### src/rtl/uart_tx_arbiter.sv
`default_nettype none
// ============================================================================
// Module   : uart_tx_arbiter
// Brief    : Round-robin arbiter sharing one uart_tx between N_REQ requesters,
//            with a watchdog on the tx_busy handshake.
// Revision : 1.0 - initial release
// ============================================================================
module uart_tx_arbiter #(
    parameter int N_REQ        = 4,
    parameter int BUSY_TIMEOUT = 4
) (
    input  logic                     clk,
    input  logic                     rst,
    input  logic                     en,
    input  logic [N_REQ-1:0]         req,
    input  logic [8*N_REQ-1:0]       req_data,
    output logic [N_REQ-1:0]         ack,
    output logic                     tx_start,
    output logic [7:0]               tx_data,
    input  logic                     tx_busy,
    output logic [$clog2(N_REQ)-1:0] grant_id,
    output logic                     active,
    output logic                     timeout_err
);

    localparam int                c_IW       = $clog2(N_REQ);
    localparam int                c_CW       = $clog2(BUSY_TIMEOUT + 1);
    localparam logic [c_IW-1:0]   c_LAST_RST = c_IW'(N_REQ - 1);
    localparam logic [c_IW:0]     c_NREQ     = (c_IW + 1)'(N_REQ);
    localparam logic [c_CW-1:0]   c_TIMEOUT  = c_CW'(BUSY_TIMEOUT);
    localparam logic [c_CW-1:0]   c_CNT_ONE  = c_CW'(1);

    localparam logic [1:0] S_IDLE      = 2'd0;
    localparam logic [1:0] S_ISSUE     = 2'd1;
    localparam logic [1:0] S_WAIT_BUSY = 2'd2;
    localparam logic [1:0] S_WAIT_DONE = 2'd3;

    logic [1:0]      r_state;
    logic [1:0]      w_state_nxt;
    logic [c_IW-1:0] r_last_grant;
    logic [c_IW-1:0] r_grant_id;
    logic [7:0]      r_tx_data;
    logic [c_CW-1:0] r_cnt;

    logic            w_sel_found;
    logic [c_IW-1:0] w_sel_idx;
    logic [c_IW:0]   w_cand;
    logic            w_grant;
    logic            w_timeout;

    // Walk offsets from farthest to nearest so the nearest pending index after
    // last_grant is the one left standing.
    always_comb begin
        w_sel_found = 1'b0;
        w_sel_idx   = '0;
        w_cand      = '0;
        for (int k = N_REQ; k >= 1; k--) begin
            w_cand = {1'b0, r_last_grant} + (c_IW + 1)'(k);
            if (w_cand >= c_NREQ) begin
                w_cand = w_cand - c_NREQ;
            end
            if (req[w_cand[c_IW-1:0]]) begin
                w_sel_found = 1'b1;
                w_sel_idx   = w_cand[c_IW-1:0];
            end
        end
    end

    always_comb begin
        w_state_nxt = r_state;
        w_grant     = 1'b0;
        w_timeout   = 1'b0;
        case (r_state)
            S_IDLE: begin
                if (en && w_sel_found && !tx_busy) begin
                    w_grant     = 1'b1;
                    w_state_nxt = S_ISSUE;
                end
            end
            S_ISSUE: begin
                w_state_nxt = S_WAIT_BUSY;
            end
            S_WAIT_BUSY: begin
                if (tx_busy) begin
                    w_state_nxt = S_WAIT_DONE;
                end else if (r_cnt >= c_TIMEOUT) begin
                    w_timeout   = 1'b1;
                    w_state_nxt = S_IDLE;
                end
            end
            S_WAIT_DONE: begin
                if (!tx_busy) begin
                    w_state_nxt = S_IDLE;
                end
            end
            default: begin
                w_state_nxt = S_IDLE;
            end
        endcase
    end

    always_ff @(posedge clk or posedge rst) begin
        if (rst) begin
            r_state <= S_IDLE;
        end else begin
            r_state <= w_state_nxt;
        end
    end

    // r_cnt holds the number of cycles elapsed since the ISSUE cycle.
    always_ff @(posedge clk or posedge rst) begin
        if (rst) begin
            r_tx_data    <= 8'h00;
            r_grant_id   <= '0;
            r_last_grant <= c_LAST_RST;
            r_cnt        <= '0;
        end else begin
            if (w_grant) begin
                r_tx_data  <= req_data[{w_sel_idx, 3'b000} +: 8];
                r_grant_id <= w_sel_idx;
            end
            if (r_state == S_ISSUE) begin
                r_last_grant <= r_grant_id;
                r_cnt        <= c_CNT_ONE;
            end else if (r_state == S_WAIT_BUSY) begin
                r_cnt        <= r_cnt + c_CNT_ONE;
            end else begin
                r_cnt        <= '0;
            end
        end
    end

    always_comb begin
        ack = '0;
        if (r_state == S_ISSUE) begin
            ack[r_grant_id] = 1'b1;
        end
    end

    assign tx_start    = (r_state == S_ISSUE);
    assign tx_data     = r_tx_data;
    assign grant_id    = r_grant_id;
    assign active      = (r_state != S_IDLE);
    assign timeout_err = w_timeout;

endmodule
`default_nettype wire

### config.mk
export PLATFORM = asap7
export DESIGN_NAME = uart_tx_arbiter
export DESIGN_NICKNAME = d
export VERILOG_FILES = /design/src/rtl/uart_tx_arbiter.sv
export SDC_FILE = /design/constraint.sdc
export NUM_CORES = 1
export LEC_CHECK = 0
export BUFFER_PORTS_ARGS = -buffer_cell BUFx3_ASAP7_75t_R
export CAP_MARGIN = 0
export CORE_MARGIN = 1.2
export CORE_UTILIZATION = 40
export CORNER = BC
export DETAILED_ROUTE_END_ITERATION = 16
export PLACE_DENSITY = 0.83
export SYNTH_ARGS = -nofsm -noshare
export SYNTH_HDL_FRONTEND = slang
export SYNTH_SLANG_ARGS = --single-unit
### constraint.sdc
# times in ps, capacitances in fF
create_clock -name clk -period 190 [get_ports clk]
set_input_delay 28.5 -clock clk [delete_from_list [all_inputs] [get_ports clk]]
set_output_delay 28.5 -clock clk [all_outputs]
set_load 1 [all_outputs]
==> results.toml, run 1 <==
[run]
drv_cap = 0

[global_routing]
grt_pass1_wl_um = 682
grt_pass1_vias = 1592
grt_start_max_net_pins = 18
gr-total-overflow = 0
grt_use_total_pct = 6.63

[worst_hold_path]
worstHoldPathType = "input port to register"

[sta]
max_freq_mhz = 4880
rsz0062_at_grt = "yes"
slew-limit-headroom_pct = 65.1
fin_crit_sh_pct = 108
tightestPinTransition_ps = 112
slew_viol_final = 0
period_minus_slack_ps = 205
setup_viol = 8
setup_ws_ps = -15.0
hold_viol_final = 0
clock_skew_ps = 2.29

[layout]
drive_above_1_share_pct = 56.7
nets = 265
num_antenna_cells = 0
stdcell_count = 270
area_delta_synth_final_pct = 48.0

[placed_design]
dp.cells = 261
gp_congestion = 0.501
io_buffers = 56
hpwlAfterDp_um = 349
dp_worst_setup_slack_ps = -17.4

[cts]
postCtsHoldBufs = 0
cts-buffers-inserted = 3
cts_tree = "built"
clk_pin_slew_ps = 22
clock-root-buffer = "BUFx2"
clk_latency_ps = 33
cts_max_level = 1
cts_max_path_buffers = 2
cts_sinks = 17

[critical_path]
critPathArrivalTime_ps = 225
worstSetupEndpointType = "register"
path_max_fanout = 8
cp-start-kind = "register"
crit_type = "register to register"
critPathRequiredTime_ps = 210

[floorplan]
core_um2 = 40.6
die_w_um = 9.02
die_area_um2 = 81.4
fp-row-count = 23
start_util_pct = 43.2
io_pins = 57
die_h_um = 9.02

[yosys]
netlist_area_um2 = 17.5
synth_cell_type_count = 31
avgSynthCellArea_um2 = 0.131
syn-instance-count = 134
seq_area_frac_synth_pct = 36.7
synth-seq-cells = 17
synth_warnings = 1

[routing]
num_vias = 1560
drt_iter0_markers = 28
drc_errors = 0
drtAntennaViolNets = 0
vias_per_cell = 5.78
first_pass_iters = 3
wire_per_inst_um = 1.56
routed_wl_um = 422

[power_and_ir_drop]
vdd_drop_max_mv = 10.6
p_total_w = 0.000922
p_leak_nw = 14.8
p_per_area_nw_per_um2 = 35500

[run_status]
status = "finished with violations"
violations = "negative setup slack"
-- path summary, 6_finish.rpt --
path,cells after the start,end,startpoint,slack [ps]
max in group asynchronous,2,r_last_grant[1]$_DFFE_PP1P_,rst,127
worst min register to register,1,r_last_grant[0]$_DFFE_PP1P_,grant_id[0]$_DFFE_PP0P_,50
worst max register to register,6,tx_data[5]$_DFFE_PP0P_,r_last_grant[1]$_DFFE_PP1P_,-15
min in group asynchronous,2,tx_data[5]$_DFFE_PP0P_,rst,18
worst min-delay path,2,r_state[0]$_DFFE_PP0P_,tx_busy,7
worst max-delay path,6,tx_data[5]$_DFFE_PP0P_,r_last_grant[1]$_DFFE_PP1P_,-15
-- state kept, by name (all words and copies together), names as in the netlist --
name,cells
grant_id,2
r_cnt,3
r_last_grant,2
r_state,2
tx_data,8
-- placed cells by master (no fill, tap or decap), types with 4 or more instances in the layout --
cell type     n
NOR2x1        8
DFFASRHQNx1  17
BUFx2         4
OA222x2       4
OR3x1         5
OA21x2       24
AO21x1       18
AND3x1        5
INVx1        18
BUFx3        73
TIEHIx1      17
-- synthesized netlist by cell type (all sizes together) --
library cell	number	area share [%]
NAND2	2	1.0
INV	21	5.3
OR2	1	0.50
AOI21	1	0.67
DFFASRHQN	17	37
AND2	5	2.8
AO21	18	9.0
NOR2	8	4.3
OR3	9	5.3
XOR2	1	0.91
OAI21	1	0.67
OR4	3	1.7
TIEHI	1	0.25
AO32	1	0.67
BUF	7	5.4
AND3	5	2.5
OA222	4	4.0
AND5	1	0.67
AO221	4	3.6
OA21	24	14
-- power breakdown --
group          leakage [nW]  internal [W]  switching (W)
clock                 0.174     0.0000282      0.0000427
combinational          12.6      0.000347       0.000235
sequential             1.99      0.000223      0.0000469
-- metal layers --
metal | vias up | wire length (um) | GRT usage (%)
M4 | 34 | 39 | 2.07
M3 | 101 | 189 | 12.4
M1 | 634 | - | -
M5 | 0 | 37 | 4.53
M2 | 791 | 155 | 13.7
M7 | - | 0 | 0
M6 | 0 | 0 | 0
-- logic make-up after synthesis --
logic type / synth area share [%]
xor gates and xnor gates: 0.914
AOI/OAI and AO/OA: 32.5
and+or+nand+nor: 18.9
buffers and inverters: 10.7
DFF: 36.7
other: 0.249
-- stage by stage --
step / hold slack, ps / cell area (um2) / TNS (ps) / utilization, %
floorplan: 30.8 / 18.2 / -104 / -
global placement: 44.8 / 25.0 / -112 / 61.6
detailed placement: 45.0 / 25.0 / -126 / 61.6
CTS: 7.27 / 25.6 / -99.0 / 63.2
global route: 6.91 / 26.0 / -130 / 64.0
finish: 7.46 / 26.0 / -110 / 64.0
-- what timing repair did --
item / 4_1_cts / 5_1_grt
pin swaps: 3 / 4
setup endpoints to repair: 11 / 12
gates resized for setup: 4 / 5
setup buffers: 2 / 2
gates cloned: 1 / 0
-- area by class of cell --
type | count | area [um2]
tie | 17 | 0.744
inverter | 21 | 0.977
fill | 251 | 14.6
timing repair buffer | 76 | 6.82
sequential | 17 | 6.44
tap | 46 | 1.34
clock buffer | 4 | 0.292
multi-input combinational | 89 | 9.33
-- critical path, cell delays in order, from the launching register on --
cell	delay, ps
DFFASRHQNx1	53
AND2x4	19
AO21x1	14
AO32x2	37
NOR2x1	26
AO21x1	21
AO221x1	22
(Power assumes the default switching activity.)
==> inputs of run 2 (changes only) <==
Settings changed: CTS_BUF_LIST set to BUFx8_ASAP7_75t_R.
==> results.toml, run 2 (synthesis gave the netlist of run 1 again) <==
[run_status]
status = "finished with violations"
violations = "negative setup slack"

[global_routing]
grt_start_max_net_pins = 18
grt_pass1_vias = 1561
gr-total-overflow = 0
grt_use_total_pct = 6.48
grt_pass1_wl_um = 669

[layout]
layout_common_cells = "BUFx3 (73), OA21x2 (24), INVx1 (19)"
nets = 264
final_common_cell = "BUFx3"
num_antenna_cells = 0
final_area_um2 = 26.1
fillers = 247
final-seq-area_um2 = 6.44
area_delta_synth_final_pct = 48.6
multi_input_area_um2 = 9.33
drive_above_1_share_pct = 56.1
largest_register_ffs = 8
stdcell_count = 269

[cts]
cts_sinks = 17
cts-buffers-inserted = 3
cts_tree = "built"
clk_pin_slew_ps = 11
cts_max_level = 1
clk_latency_ps = 33
clock-root-buffer = "BUFx8"
cts_max_path_buffers = 2

[critical_path]
worstSetupEndpointType = "register"
crit_buf_inv = 0
critPathRequiredTime_ps = 209
cp_top_family = "compound AO/OA/AOI/OAI gates"
reg2reg_depth = 6
crit_chain = "AND2x4 -> AO21x1 -> AO32x2 -> NOR2x1 -> AO21x1 -> AO221x1"
cp-start-kind = "register"
slowest_stage = "DFFASRHQNx1"
crit_cells = 6
path_max_fanout = 8
crit_type = "register to register"
critPathArrivalTime_ps = 222
startpoint = "r_last_grant[1]$_DFFE_PP1P_"
r2r_start = "r_last_grant[1]$_DFFE_PP1P_"
max_stage_delay_ps = 50
crit_top_cell = "AO21x1"

[sta]
tightestPinTransition_ps = 114
hold_slack_ps = 9.97
max_freq_mhz = 4920
clock_skew_ps = 1.25
slew_viol_final = 0
period_minus_slack_ps = 203
rsz0062_at_grt = "yes"
fin_setup_tns_ps = -93.8
setup_ws_ps = -13.1
slew-limit-headroom_pct = 64.5
hold_viol_final = 0
fin_crit_sh_pct = 107
setup_viol = 8

[power_and_ir_drop]
vdd_drop_max_mv = 10.5
p_leak_nw = 14.9
p_per_area_nw_per_um2 = 36900

[worst_hold_path]
hold_depth = 2
min_from = "tx_busy"
worstHoldPathType = "input port to register"

[placed_design]
dpl_cell_area_um2 = 25.0
gp_congestion = 0.501
dp.cells = 261
io_buffers = 56
hpwlAfterDp_um = 349

[run]
drv_cap = 0

[routing]
first_pass_iters = 3
drtAntennaViolNets = 0
drt_iter0_markers = 28
num_vias = 1555
routed_wl_um = 423
vias_per_cell = 5.78
drc_errors = 0
wire_per_inst_um = 1.57

[floorplan]
fp-row-count = 23
die_h_um = 9.02
start_util_pct = 43.2
core_um2 = 40.6
die_w_um = 9.02
die_area_um2 = 81.4
io_pins = 57
==> run 2: changes by cell type in the layout (fill, tap and decap cells not counted) <==
cell / change
BUFx8: +3
INVx2: +1
INVx3: -1
BUFx2: -4
BUFx6f: -1
INVx1: +1
==> run 2: what timing repair did <==
action,CTS,global route
setup buffers,0,3
resized for setup,4,2
pin swaps,3,2
endpoints found under the setup margin,10,10
hold buffers,0,0
cloned,1,0
==> run 2: path summary, 6_finish.rpt <==
kind	to	slack, ps
min reg2reg	r_last_grant[0]$_DFFE_PP1P_	49
max reg2reg	tx_data[5]$_DFFE_PP0P_	-13
max	tx_data[5]$_DFFE_PP0P_	-13
min	r_state[0]$_DFFE_PP0P_	10
max in group asynchronous	r_last_grant[1]$_DFFE_PP1P_	123
min in group asynchronous	tx_data[3]$_DFFE_PP0P_	21
==> run 2: stage by stage <==
| step | worst slack, ps | util [%] | power [W] |
|---|---|---|---|
| finish | -13.1 | 64.2 | 0.000961 |
| global placement | -15.7 | 61.6 | 0.000810 |
| detailed placement | -17.4 | 61.6 | 0.000814 |
| global route | -17.3 | 64.2 | 0.000998 |
| floorplan | -16.5 | - | 0.000666 |
| CTS | -12.3 | 63.4 | 0.000943 |
==> run 2: cell type report <==
class / count / area share, %
clock inverter: 1 / 0.168
timing repair buffer: 75 / 25.6
tap: 46 / 5.15
multi-input combinational: 89 / 35.8
inverter: 21 / 3.69
sequential: 17 / 24.7
tie: 17 / 2.85
clock buffer: 3 / 2.01
==> run 2: per-layer routing <==
metal,routed length [um],GRT usage [%],vias up,share of wire (%)
M6,0,0,0,0
M7,0,0,-,0
M3,192,12.3,102,45
M4,41,2.23,32,9.7
M5,34,3.94,0,8.0
M2,154,13.5,789,36
M1,-,-,632,-
==> run 2: report_power, final <==
group	internal, W	switching (W)
combinational	0.000340	0.000233
sequential	0.000224	0.0000469
clock	0.0000727	0.0000437
total	0.000637	0.000324
==> inputs of run 3 (changes only) <==
Settings changed: ABC_AREA set to 1, PLACE_DENSITY 0.83 to 0.8.
==> results.toml, run 3 <==
[run_status]
status = "finished with violations"
violations = "negative setup slack"

[floorplan]
die_h_um = 10.1
die_w_um = 10.1
fp-row-count = 28
core_um2 = 58.0
io_pins = 57
start_util_pct = 41.0
die_area_um2 = 102

[cts]
cts_max_path_buffers = 2
cts-buffers-inserted = 3
cts_tree = "built"
clk_pin_slew_ps = 11
cts_sinks = 17
clock-root-buffer = "BUFx8"
clk_latency_ps = 34
cts_max_level = 1

[yosys]
synth_top_area_share_pct = 27.1
synth-seq-cells = 17
avgSynthCellArea_um2 = 0.114
yosysMostFrequentCell = "INVx1"
async_flop_share_pct = 100
yosys.area.top_type = "DFFASRHQNx1"
syn-instance-count = 209
synth_warnings = 1
ys_top_cells_by_count = "INVx1 (42), AOI21x1 (28), NAND2x1 (25), NOR2x1 (25), DFFASRHQNx1 (17)"
ys_dominant_reg_cell = "DFFASRHQNx1"
ys_top_cells_by_area = "DFFASRHQNx1 (27%), AOI21x1 (14%), NAND2x1 (9.2%)"
netlist_area_um2 = 23.8
synth_cell_type_count = 23
seq_area_frac_synth_pct = 27.1

[routing]
num_vias = 2023
vias_per_cell = 5.53
dr_wl_m3_um = 250
wl_m4_um = 57
wire_per_inst_um = 1.40
drtAntennaViolNets = 0
wl_m2_um = 184
first_pass_iters = 2
drc_errors = 0
drt_iter0_markers = 23
routed_wl_um = 512

[sta]
setup_viol = 11
tightestPinTransition_ps = 109
max_freq_mhz = 4290
fin_crit_sh_pct = 123
slew_viol_final = 0
hold_viol_final = 0
period_minus_slack_ps = 233
fin_setup_tns_ps = -390
setup_ws_ps = -43.2
slew-limit-headroom_pct = 65.9
rsz0062_at_grt = "yes"
clock_skew_ps = 1.10

[critical_path]
timing.rr.end = "tx_data[4]$_DFFE_PP0P_"
crit_type = "register to register"
critPathRequiredTime_ps = 210
critPathArrivalTime_ps = 253
worstSetupEndpointType = "register"
cp-start-kind = "register"
r2r_slack_ps = -43
reg2reg_depth = 11
r2r_start = "r_last_grant[0]$_DFFE_PP1P_"
path_max_fanout = 7

[power_and_ir_drop]
p_leak_nw = 20.2
vdd_drop_max_mv = 11.4
p_per_area_nw_per_um2 = 53400

[global_routing]
grt_pass1_vias = 2009
gr-total-overflow = 0
grt_use_total_pct = 6.33
grt_start_max_net_pins = 18
grt_pass1_wl_um = 853

[worst_hold_path]
hold_path_end = "r_state[0]$_DFFE_PP0P_"
min_from = "tx_busy"
hold_depth = 2
worstHoldPathType = "input port to register"

[placed_design]
hpwlAfterDp_um = 426
dp.cells = 354
gp_congestion = 0.526
io_buffers = 56

[layout]
layout_common_cells = "BUFx3 (72), INVx1 (42), AOI21x1 (28)"
num_antenna_cells = 0
area_delta_synth_final_pct = 45.6
stdcell_count = 366
nets = 351
largest_register_ffs = 8
fillers = 322
multi_input_area_um2 = 15.0
drive_above_1_share_pct = 38.4
final_common_cell = "BUFx3"
final-seq-area_um2 = 6.44

[run]
drv_cap = 0
-- run 3: cell families after synthesis --
| group | Yosys count | synth area share, % |
|---|---|---|
| other | 1 | 0.184 |
| flip-flops | 17 | 27.1 |
| buffers and inverters | 49 | 10.8 |
| AO/OA/AOI/OAI | 55 | 25.3 |
| XOR/XNOR | 3 | 2.02 |
| AND/OR/NAND/NOR | 84 | 34.6 |
-- run 3: what timing repair did --
action,CTS,global route
endpoints found under the setup margin,15,15
pin swaps,1,5
endpoints found under the hold margin,0,0
cloned,0,2
setup buffers,2,4
hold buffers,0,0
gates resized for setup,6,3
-- run 3: critical path: stages (launching register included) --
cell and delay, ps:
DFFASRHQNx1 46, BUFx6f 19, XOR2x2 34, OAI21x1 15, NAND2x2 12, AOI21x1 10
NAND2x2 13, NAND2x2 17, BUFx6f 19, AOI21x1 10, AOI21x1 9, AOI21x1 10
-- run 3: how the worst max path moves through the flow --
stage | startpoint | end | slack (ps) | depth (start not counted)
floorplan | r_last_grant[0]$_DFFE_PP1P_ | tx_data[1]$_DFFE_PP0P_ | -47 | 12
global placement | r_last_grant[0]$_DFFE_PP1P_ | tx_data[7]$_DFFE_PP0P_ | -34 | 13
detailed placement | r_last_grant[0]$_DFFE_PP1P_ | tx_data[7]$_DFFE_PP0P_ | -37 | 13
CTS | r_last_grant[0]$_DFFE_PP1P_ | tx_data[7]$_DFFE_PP0P_ | -39 | 13
global route | r_last_grant[0]$_DFFE_PP1P_ | tx_data[7]$_DFFE_PP0P_ | -52 | 13
finish | r_last_grant[0]$_DFFE_PP1P_ | tx_data[4]$_DFFE_PP0P_ | -43 | 11
-- run 3: power breakdown --
part	leakage [nW]	switching (W)	internal (W)
combinational	17.8	0.000806	0.000637
clock	0.489	0.0000480	0.0000732
sequential	1.96	0.0000581	0.000227
-- run 3: per-stage QoR --
step                      util [%]  cell area, um2  setup WS [ps]  hold WS, ps  total power (W)
final                         59.8            34.6          -43.2         11.1          0.00185
after global routing          59.8            34.6          -51.9         11.0          0.00193
after CTS                     58.8            34.1          -39.0         10.7          0.00180
after detailed placement      57.1            33.1          -37.3         45.0          0.00166
after global placement        57.1            33.1          -34.5         44.2          0.00164
after floorplan                  -            24.7          -47.0         30.8          0.00131
-- run 3: layout make-up --
type,instances,area share (%)
sequential,17,18.6
tie,17,2.15
timing repair inverter,1,0.210
clock inverter,1,0.168
multi-input combinational,142,43.4
inverter,44,5.81
timing repair buffer,85,23.4
clock buffer,3,1.52
tap,56,4.71
-- run 3: metal layers --
layer  global-route usage, %  part of all wire (%)
M2                      13.4                    36
M3                      12.9                    49
M4                      2.98                    11
M5                      1.47                   3.9
M6                         0                     0
M7                         0                     0
